## src/rtl/alu_arbiter.sv

```systemverilog
// Two-requester round-robin front end for one shared, combinational ALU.
// Each operation is granted, executed for one cycle, then held as a response until it is accepted.
module alu_arbiter #(
  parameter logic RR_INIT = 1'b0
) (
  input  logic        clk,
  input  logic        rst,
  input  logic [1:0]  req_valid,
  output logic [1:0]  req_ready,
  input  logic [31:0] req_a0,
  input  logic [31:0] req_b0,
  input  logic [31:0] req_a1,
  input  logic [31:0] req_b1,
  input  logic [4:0]  req_shamt0,
  input  logic [4:0]  req_shamt1,
  input  logic [3:0]  req_sel0,
  input  logic [3:0]  req_sel1,
  input  logic        req_bsel0,
  input  logic        req_bsel1,
  output logic [31:0] alu_a,
  output logic [31:0] alu_b,
  output logic [4:0]  alu_shamt,
  output logic [3:0]  alu_sel,
  output logic        alu_bsel,
  input  logic [31:0] alu_out,
  output logic        rsp_valid,
  input  logic        rsp_ready,
  output logic        rsp_id,
  output logic [31:0] rsp_data,
  output logic        rsp_err
);

  typedef enum logic [1:0] {
    IDLE = 2'd0,
    EXEC = 2'd1,
    RESP = 2'd2
  } state_t;

  state_t      state_reg;
  logic        last_grant_reg;
  logic [31:0] op_a_reg;
  logic [31:0] op_b_reg;
  logic [4:0]  op_shamt_reg;
  logic [3:0]  op_sel_reg;
  logic        op_bsel_reg;
  logic        op_id_reg;
  logic        rsp_valid_reg;
  logic        rsp_id_reg;
  logic [31:0] rsp_data_reg;
  logic        rsp_err_reg;

  logic [31:0] in_a [2];
  logic [31:0] in_b [2];
  logic [4:0]  in_shamt [2];
  logic [3:0]  in_sel [2];
  logic        in_bsel [2];

  logic grant_any;
  logic grant_id;
  logic op_illegal;

  assign in_a[0]     = req_a0;
  assign in_a[1]     = req_a1;
  assign in_b[0]     = req_b0;
  assign in_b[1]     = req_b1;
  assign in_shamt[0] = req_shamt0;
  assign in_shamt[1] = req_shamt1;
  assign in_sel[0]   = req_sel0;
  assign in_sel[1]   = req_sel1;
  assign in_bsel[0]  = req_bsel0;
  assign in_bsel[1]  = req_bsel1;

  // Under contention the requester not served last wins; otherwise the lone requester wins.
  always_comb begin
    grant_any = (state_reg == IDLE) && (req_valid != 2'b00);
    if (req_valid == 2'b11) begin
      grant_id = ~last_grant_reg;
    end else begin
      grant_id = req_valid[1];
    end
  end

  genvar gi;
  generate
    for (gi = 0; gi < 2; gi++) begin : g_ready
      assign req_ready[gi] = grant_any && (grant_id == 1'(gi));
    end
  endgenerate

  assign op_illegal = (op_sel_reg > 4'd11);

  always_ff @(posedge clk or posedge rst) begin
    if (rst) begin
      state_reg      <= IDLE;
      last_grant_reg <= ~RR_INIT;
      op_a_reg       <= '0;
      op_b_reg       <= '0;
      op_shamt_reg   <= '0;
      op_sel_reg     <= '0;
      op_bsel_reg    <= 1'b0;
      op_id_reg      <= 1'b0;
      rsp_valid_reg  <= 1'b0;
      rsp_id_reg     <= 1'b0;
      rsp_data_reg   <= '0;
      rsp_err_reg    <= 1'b0;
    end else begin
      case (state_reg)
        IDLE: begin
          if (grant_any) begin
            op_a_reg     <= in_a[grant_id];
            op_b_reg     <= in_b[grant_id];
            op_shamt_reg <= in_shamt[grant_id];
            op_sel_reg   <= in_sel[grant_id];
            op_bsel_reg  <= in_bsel[grant_id];
            op_id_reg    <= grant_id;
            state_reg    <= EXEC;
          end
        end
        EXEC: begin
          rsp_data_reg  <= op_illegal ? 32'd0 : alu_out;
          rsp_err_reg   <= op_illegal;
          rsp_id_reg    <= op_id_reg;
          rsp_valid_reg <= 1'b1;
          state_reg     <= RESP;
        end
        RESP: begin
          if (rsp_ready) begin
            last_grant_reg <= rsp_id_reg;
            rsp_valid_reg  <= 1'b0;
            state_reg      <= IDLE;
          end
        end
        default: state_reg <= IDLE;
      endcase
    end
  end

  assign alu_a     = op_a_reg;
  assign alu_b     = op_b_reg;
  assign alu_shamt = op_shamt_reg;
  assign alu_sel   = op_sel_reg;
  assign alu_bsel  = op_bsel_reg;
  assign rsp_valid = rsp_valid_reg;
  assign rsp_id    = rsp_id_reg;
  assign rsp_data  = rsp_data_reg;
  assign rsp_err   = rsp_err_reg;

endmodule
```

## config.mk

```make
export PLATFORM = ihp-sg13g2
export DESIGN_NAME = alu_arbiter
export DESIGN_NICKNAME = d
export VERILOG_FILES = /design/src/rtl/alu_arbiter.sv
export SDC_FILE = /design/constraint.sdc
export NUM_CORES = 1
export LEC_CHECK = 0
export CAP_MARGIN = 25
export CELL_PAD_IN_SITES_DETAIL_PLACEMENT = 0
export CELL_PAD_IN_SITES_GLOBAL_PLACEMENT = 2
export CORE_ASPECT_RATIO = 0.6
export CORE_MARGIN = 20
export CORE_UTILIZATION = 31
export CTS_CLUSTER_SIZE = 4
export DETAILED_ROUTE_END_ITERATION = 12
export DONT_BUFFER_PORTS = 1
export PLACE_DENSITY_LB_ADDON = 0.25
export SYNTH_ARGS = -nofsm -noshare
export SYNTH_HDL_FRONTEND = slang
export SYNTH_SLANG_ARGS = --single-unit
```

## constraint.sdc

```tcl
create_clock -name clk -period 3.5 [get_ports clk]
set_clock_uncertainty 0.05 [all_clocks]
set_input_delay 0.7 -clock clk [delete_from_list [all_inputs] [get_ports clk]]
set_output_delay 0.7 -clock clk [all_outputs]
set_load 0.01 [all_outputs]
```

==> run summary, run 1 <==
tap cells - 0
Final Util - 0.363
Synth Net Count - 793
transition time of the tightest slew-check pin - 0.321 ns
Num CTS Buffers - 49
slowest CP cell - nor2_1
core area - 32200 um2
Critical Path AT - 1.14 ns
die area - 50400 um2
initial antenna violation count - 0
Clock Sinks - 113
Synth area leader - dfrbpq_1
vias post-DR - 5115
VDD IR max - 3.05 mV
via density per instance - 7.45
chip width - 277 um
Max Freq - 530 MHz
count leader, synth - nand4_1
Post-CTS Hold Buffers - 0
Post-DP Area - 10100 um2
# IOs - 296
post-route cell area - 11700 um2
Slew Limit Headroom - 0.872
CP Buf/Inv Count - 0
final hold vios - 0
PostCTS Resize Cnt - 0
max incr delay on CP - 0.28 ns
Routed Antenna Nets - 0
cell count after synthesis - 608
Cell Pwr Density - 523 nW/um2
gr usage total - 0.0774
synth cell count leaders - nand4_1 (148), dfrbpq_1 (113), o21ai_1 (109)
fin crit share - 0.539
Layout area overhead - 12.0%
Post-Route WL - 30100 um
CTS root buf - buf_8
H-Tree Depth - 5
worst-path cell chain - nor2_1, and3_1
max-fanout violation count - 1
Critical Path Sink Type - primary output
RSZ-0062 raised after global routing - no
Critical Path RT - 2.75 ns
GPL Wtd Cong - 0.584
Area contributors post-synth - dfrbpq_1 (53%), nand4_1 (15%), o21ai_1 (9.5%)
Antenna Cells - 0
worst hold slack - 0.247 ns
CP startpoint kind - flop
# DRC - 0
Max Cap Viol - 0
drt wl/cell - 43.8 um
dpl hpwl - 24300 um
max-slew violation count - 0
kind of critical path - reg2out
failing checks - max-fanout violations
PortBufs - 0
Syn Std Cell Area - 10400 um2
row count - 36
synthesis-stage register bit count - 113
Yosys warning count - 1
fraction of layout cells with a size suffix above 1 - 0.0742
Synth Area per Inst - 17.2 um2
initial DRC count - 260
number of global-route vias before repair - 5261
clock period minus worst slack - 1.89 ns
Initial Util - 0.324
leakage power - 1.35 uW
Final TNS setup - 0 ns
worst hold path class - reg2reg
DR pass1 iterations - 5
sequential share of the synthesized area - 0.531
nets - 859
clock-pin slew on the worst setup and hold paths - 0.02 ns
first-pass GRT wire length - 43300 um
largest net degree at the start of global routing - 78
Post-CTS Setup Inserts - 0
CTS tree - built
share of the synthesized area in the top cell type - 0.531
Power, Total - 6110 uW
run status - finished, violations left
CTS Buffer Depth - 3
Yosys cell types - 20
CP max FO - 8
Top delay family on crit path - simple AND/OR/NAND/NOR gates
gr ovfl total - 0
worst-skew pair later-pin latency - 0.36 ns
Setup Viol. Count Final - 0
fillers - 2057
Main synth FF type - dfrbpq_1
die height - 182 um
==> worst min-delay path, stage by stage, from the launching register on <==
cell and delay [ns]:
dfrbpq_1 0.17, o21ai_1 0.04, nand2b_1 0.04
==> metal layers <==
metal	GRT usage	routed length, um	vias to the layer above
Metal1	-	-	2483
Metal5	0	0	-
Metal4	0.00197	810	0
Metal2	0.189	15700	2513
Metal3	0.125	13500	119
==> through the flow <==
stage / cells / setup WS [ns]
6_report: 687 / 1.61
5_1_grt: 687 / 1.43
4_1_cts: 687 / 1.50
3_5_place_dp: 623 / 1.40
3_3_place_gp: 623 / 1.44
2_1_floorplan: 608 / 0.603
==> where the power goes <==
group          switching [uW]  internal (uW)  total, uW
registers                 465           2620       3090
clock network             533           1360       1900
logic                     727            402       1130
==> logic make-up after synthesis <==
family                 share of synthesized area
AOI/OAI and AO/OA                         0.0977
DFF                                        0.531
buffers and inverters                      0.115
and+or+nand+nor                            0.255
muxes                                    0.00174
==> cell type report <==
cell class                      count  area [um2]  share of cell area
Clock buffer                       49        1500               0.129
Clock inverter                     15        81.6             0.00699
Inverter                           34         185              0.0158
Multi-Input combinational cell    383        3700               0.317
Sequential cell                   113        5540               0.474
Timing Repair Buffer               93         677              0.0579
==> path summary, 6_finish.rpt <==
path / startpoint / to / slack (ns) / cells after the start
worst min-delay path: op_id_reg / op_id_reg / 0.25 / 2
worst max register to register: state_reg[0] / alu_shamt[0] / 1.64 / 8
worst max-delay path: state_reg[0] / req_ready[0] / 1.61 / 2
min in group asynchronous: rst / rsp_data[27] / 0.65 / 1
worst min register to register: op_id_reg / op_id_reg / 0.25 / 2
max in group asynchronous: rst / alu_shamt[4] / 2.02 / 4
==> placed cells by master (no fill, tap or decap) <==
| cell type | synthesis | routed |
|---|---|---|
| buf_2 | 25 | 1 |
| nand2_1 | 35 | 35 |
| a21oi_1 | 2 | 2 |
| nor2_1 | 2 | 2 |
| nand2b_1 | 5 | 5 |
| nor2_2 | 1 | 1 |
| and2_1 | 1 | 1 |
| buf_8 | 21 | 33 |
| o21ai_1 | 109 | 109 |
| or2_1 | 1 | 1 |
| nand4_1 | 148 | 148 |
| buf_1 | 24 | 92 |
| inv_1 | 34 | 49 |
| buf_16 | 0 | 16 |
| a21o_1 | 1 | 1 |
| nand3b_1 | 1 | 1 |
| mux2_1 | 1 | 1 |
| dfrbpq_1 | 113 | 113 |
| nand3_1 | 74 | 74 |
| and3_1 | 2 | 2 |
Power figures use the tool's default switching activity.
==> run 2: changes to the inputs <==
- ABC_AREA: default -> 1
- clock period: 3.5 -> 1.8 ns (I/O delays scaled with it)
==> run 2 against run 1 <==
  * The flow still finishes with violations (max-fanout violations)
  * Total power increased by 94%
  * Routed wire length decreased by 1.1%
  * Synthesized cell count increased by 5.8%
  * Final cell count increased by 8.4%
  * Count of clock-buffer cells in the layout unchanged
  * Global-route usage increased by 0.097 points
  * Hold slack got worse by 0.22 ns
  * Critical path depth increased by 3
  * Area after synthesis decreased by 1.9%
  * Critical endpoint unchanged
  * Highest routed layer is now Metal5
==> run summary, run 2 <==
fillers - 2046
worst-path cell chain - inv_1, nand2_1, nor2_2, inv_4, nor2_1
Post-Route WL - 29700 um
commonest non-fill, non-tap cell in the layout - nand3_1
kind of critical path - reg2out
DR pass1 iterations - 4
transition time of the tightest slew-check pin - 0.250 ns
initial antenna violation count - 0
Max Freq - 675 MHz
via density per instance - 6.58
Initial Util - 0.321
Metal2 WL - 16100 um
row count - 36
Layout area overhead - 14.9%
Clock Sinks - 113
vias post-DR - 4902
PortBufs - 0
Yosys cell types - 19
RSZ-0062 raised after global routing - no
Post-CTS Setup Inserts - 0
fin crit share - 0.824
VDD IR max - 19.4 mV
clock-pin slew on the worst setup and hold paths - 0.02 ns
Main synth FF type - dfrbpq_1
Critical Path Sink Type - primary output
worst-skew pair later-pin latency - 0.36 ns
Worst R2R Setup Slack - 0.51 ns
dpl hpwl - 24000 um
Storage cell area - 5540 um2
Routed Antenna Nets - 0
Cells after DPL - 681
sequential share of the synthesized area - 0.541
worst r2r dst - alu_b[12]
Post-CTS Hold Buffers - 0
Worst R2R Path Depth - 7
worst reg2reg path startpoint - last_grant_reg
Final TNS setup - 0 ns
Antenna Cells - 0
first-pass GRT wire length - 43100 um
Cell Pwr Density - 1010 nW/um2
die height - 181 um
clock period minus worst slack - 1.48 ns
Num CTS Buffers - 49
# DRC - 0
final hold vios - 0
Synth Area per Inst - 15.9 um2
leakage power - 1.33 uW
largest net degree at the start of global routing - 77
# IOs - 296
Hold EP - state_reg[1]
share of the synthesized area in the top cell type - 0.541
synth cell count leaders - nand3_1 (149), nand2_1 (138), dfrbpq_1 (113)
failing checks - max-fanout violations
die area - 49600 um2
PostCTS Resize Cnt - 0
Slew Limit Headroom - 0.900
Setup Viol. Count Final - 0
Critical Path AT - 1.07 ns
Area contributors post-synth - dfrbpq_1 (54%), nand3_1 (13%), nand2_1 (9.8%)
Metal4 wire len - 609 um
max-slew violation count - 0
CP startpoint kind - flop
core area - 31900 um2
max incr delay on CP - 0.22 ns
GPL Wtd Cong - 0.611
fraction of layout cells with a size suffix above 1 - 0.0886
chip width - 275 um
CTS Buffer Depth - 3
tap cells - 0
count leader, synth - nand3_1
slowest CP cell - dfrbpq_1
Yosys warning count - 1
gr usage total - 0.0784
number of global-route vias before repair - 5090
most frequent cells in the layout - nand3_1 (149), nand2_1 (138), dfrbpq_1 (113)
DR WL Metal3 - 13100 um
cell count after synthesis - 643
footprint of the multi-input gates - 3550 um2
max-fanout violation count - 1
worst hold path class - in2reg
Synth Net Count - 828
Max Cap Viol - 0
CTS tree - built
initial DRC count - 276
synthesis-stage register bit count - 113
gr ovfl total - 0
CTS root buf - buf_8
run status - finished, violations left
nets - 917
Syn Std Cell Area - 10200 um2
Synth area leader - dfrbpq_1
drt wl/cell - 39.9 um
hold depth - 1
CP max FO - 6
hold path startpoint - rsp_ready
Critical Path RT - 1.39 ns
H-Tree Depth - 5
fin cells - 745
==> run 2: layout make-up <==
| type | instances | area share |
|---|---|---|
| multi-input combinational | 409 | 0.302 |
| timing repair buffer | 91 | 0.0597 |
| clock buffer | 49 | 0.128 |
| clock inverter | 15 | 0.00694 |
| sequential | 113 | 0.471 |
| inverter | 68 | 0.0327 |
==> run 2: critical path: cells and delay by family, from the launching register on <==
kind	cells	cell delay, ns
DFF	1	0.22
buffers and inverters	2	0.11
and+or+nand+nor	3	0.38
==> run 2: power by group <==
group          total [uW]  internal, uW  switching [uW]
Sequential           6040          5120             921
Combinational        2080           768            1310
Clock                3720          2650            1060
Total               11800          8540            3300
==> run 2: per-stage QoR <==
stage          cell area, um2  power [uW]   util  setup slack, ns  hold WS, ns
6_report                11800       11800  0.369            0.318       0.0291
3_3_place_gp            10200        8170  0.319            0.436        0.235
4_1_cts                 11800       12000  0.369            0.267      0.00846
2_1_floorplan           10200        7560      -            0.192        0.218
5_1_grt                 11800       12500  0.369            0.217       0.0116
3_5_place_dp            10200        8200  0.319            0.398        0.239
==> run 2: worst max-delay path by stage <==
stage / to / slack, ns / cells after the start / start
finish: req_ready[0] / 0.32 / 5 / state_reg[1]
floorplan: alu_a[0] / 0.19 / 1 / rst
CTS: req_ready[0] / 0.27 / 5 / state_reg[1]
global placement: alu_b[14] / 0.44 / 6 / req_valid[1]
detailed placement: alu_b[5] / 0.40 / 6 / req_valid[0]
global route: req_ready[0] / 0.22 / 5 / state_reg[1]
==> run 2: metal layers <==
metal / global-route usage / up-vias / part of all wire
Metal3: 0.124 / 127 / 0.44
Metal5: 0 / - / 0.00017
Metal1: - / 2421 / -
Metal4: 0 / 2 / 0.020
Metal2: 0.198 / 2352 / 0.54
==> run 2: kinds of logic (layout without fill, tap and decap cells) <==
| logic type | after synthesis | in the layout | share of synthesized area |
|---|---|---|---|
| AOI/OAI and AO/OA | 38 | 38 | 0.0340 |
| buffers and inverters | 121 | 223 | 0.112 |
| DFF | 113 | 113 | 0.541 |
| and+or+nand+nor | 371 | 371 | 0.313 |
==> run 3: changes to the inputs <==
- ABC_AREA: 1 -> 0
- clock period: 1.8 -> 1.4 ns (I/O delays scaled with it)
==> run 3 against run 2 <==
  * The flow finishes with violations (negative hold slack, max-fanout violations)
  * Total power grew 36%
  * Worst setup slack lost 0.24 ns
  * Count of clock-buffer cells in the layout is the same
  * Register-to-register slack lost 0.40 ns
  * Via count grew 20%
  * Critical endpoint is now req_ready[1]
  * First-iteration DRC count grew 86%
  * Critical path type unchanged
  * Clock power grew 28%
  * Final cell count grew 16%
  * Global-route usage grew 0.64 points
  * Die area grew 1.6%
==> run summary, run 3 (synthesis gave the netlist of run 1 again) <==
H-Tree Depth - 5
Top delay family on crit path - simple AND/OR/NAND/NOR gates
number of global-route vias before repair - 6063
dpl hpwl - 25000 um
setup ws final - 0.0812 ns
worst hold slack - -0.00131 ns
# IOs - 296
CTS tree - built
Post-DP Area - 10400 um2
Worst R2R Path Depth - 7
fillers - 1851
nets - 1039
max incr delay on CP - 0.19 ns
Storage cell area - 5540 um2
post-route cell area - 14600 um2
commonest non-fill, non-tap cell in the layout - dlygate4sd3_1
hold depth - 2
die height - 182 um
CTS root buf - buf_8
Critical Path Sink Type - primary output
PortBufs - 0
Setup Viol. Count Final - 0
initial DRC count - 514
leakage power - 1.24 uW
tap cells - 0
final hold vios - 1
VDD IR max - 7.66 mV
worst-path cell chain - nor2_2, buf_8, buf_2, and3_2
footprint of the multi-input gates - 3710 um2
largest net degree at the start of global routing - 78
Layout area overhead - 39.6%
Clock Sinks - 113
dpl ws - 0.0571 ns
max-slew violation count - 0
gr usage total - 0.0849
Max Freq - 758 MHz
Cell Pwr Density - 1100 nW/um2
chip width - 277 um
DR pass1 iterations - 4
Worst R2R Setup Slack - 0.11 ns
Initial Util - 0.324
row count - 36
clock period minus worst slack - 1.32 ns
clock-pin slew on the worst setup and hold paths - 0.02 ns
Critical Path RT - 1.07 ns
vias post-DR - 5901
drt wl/cell - 38.9 um
Max Cap Viol - 0
fin crit share - 0.942
worst r2r dst - alu_a[2]
Critical Path AT - 0.99 ns
first-pass GRT wire length - 48200 um
transition time of the tightest slew-check pin - 0.248 ns
core area - 32200 um2
max-fanout violation count - 1
Post-Route WL - 33700 um
gr ovfl total - 0
RSZ-0062 raised after global routing - no
slowest CP cell - dfrbpq_2
Routed Antenna Nets - 0
worst hold path class - in2reg
fraction of layout cells with a size suffix above 1 - 0.106
CP Buf/Inv Count - 2
# DRC - 0
most frequent cells in the layout - dlygate4sd3_1 (155), nand4_1 (148), dfrbpq_1 (111)
CTS Buffer Depth - 3
CP max FO - 4
worst-skew pair later-pin latency - 0.36 ns
Hold EP - alu_a[28]
kind of critical path - reg2out
worst reg2reg path startpoint - state_reg[0]
die area - 50400 um2
Antenna Cells - 0
Num CTS Buffers - 49
GPL Wtd Cong - 0.587
Power, Total - 16000 uW
via density per instance - 6.81
Final TNS setup - 0 ns
Slew Limit Headroom - 0.901
run status - finished, violations left
initial antenna violation count - 0
hold path startpoint - req_valid[1]
failing checks - negative hold slack, max-fanout violations
CP startpoint kind - flop
run 3: changes by cell type in the layout (fill, tap and decap cells not counted), sizes merged, moves of 2 or more:
| cell | before | now |
|---|---|---|
| dlygate4sd3 | 0 | 155 |
| o21ai | 35 | 109 |
| nand4 | 47 | 148 |
| nand2b | 27 | 5 |
| inv | 83 | 49 |
| nand3 | 149 | 74 |
| nand2 | 141 | 35 |
| nor2 | 7 | 3 |
| and3 | 0 | 2 |
| buf | 140 | 167 |
run 3: per-layer routing:
layer / global-route usage / wire length (um) / vias to the layer above
Metal2: 0.215 / 18400 / 2879
Metal1: - / - / 2852
Metal5: 0 / 0 / -
Metal3: 0.132 / 14500 / 170
Metal4: 0.00163 / 909 / 0
run 3: area by class of cell:
cell class              count  share of cell area
flip-flops and latches    113               0.380
multi-input cells         383               0.255
repair buffers            273               0.243
clock buffers              49               0.103
inverters                  34              0.0131
clock inverters            15             0.00560
run 3: how the worst max path moves through the flow:
| stage | from | end | slack, ns | cells past startpoint |
|---|---|---|---|---|
| floorplan | req_valid[1] | req_ready[0] | 0.30 | 5 |
| global placement | req_valid[0] | alu_a[7] | 0.15 | 5 |
| detailed placement | req_valid[1] | alu_b[3] | 0.06 | 6 |
| CTS | state_reg[0] | req_ready[0] | 0.03 | 4 |
| global route | state_reg[0] | req_ready[1] | 0.01 | 4 |
| finish | state_reg[0] | req_ready[1] | 0.08 | 4 |
run 3: power by group:
| part | switching (uW) | internal [uW] |
|---|---|---|
| sequential | 1180 | 6560 |
| combinational | 2030 | 1510 |
| clock | 1350 | 3410 |
run 3: what timing repair did:
| item | 4_1_cts | 5_1_grt |
|---|---|---|
| setup buffers | 4 | 2 |
| resized for setup | 6 | 2 |
| hold endpoints to repair | 100 | 8 |
| setup endpoints to repair | 2 | 2 |
| hold buffers | 143 | 12 |
| pin swaps | 2 | 2 |
run 3: stage by stage:
| step | util | cells |
|---|---|---|
| global route | 0.452 | 867 |
| detailed placement | 0.322 | 642 |
| finish | 0.452 | 867 |
| floorplan | - | 608 |
| CTS | 0.446 | 853 |
| global placement | 0.322 | 641 |
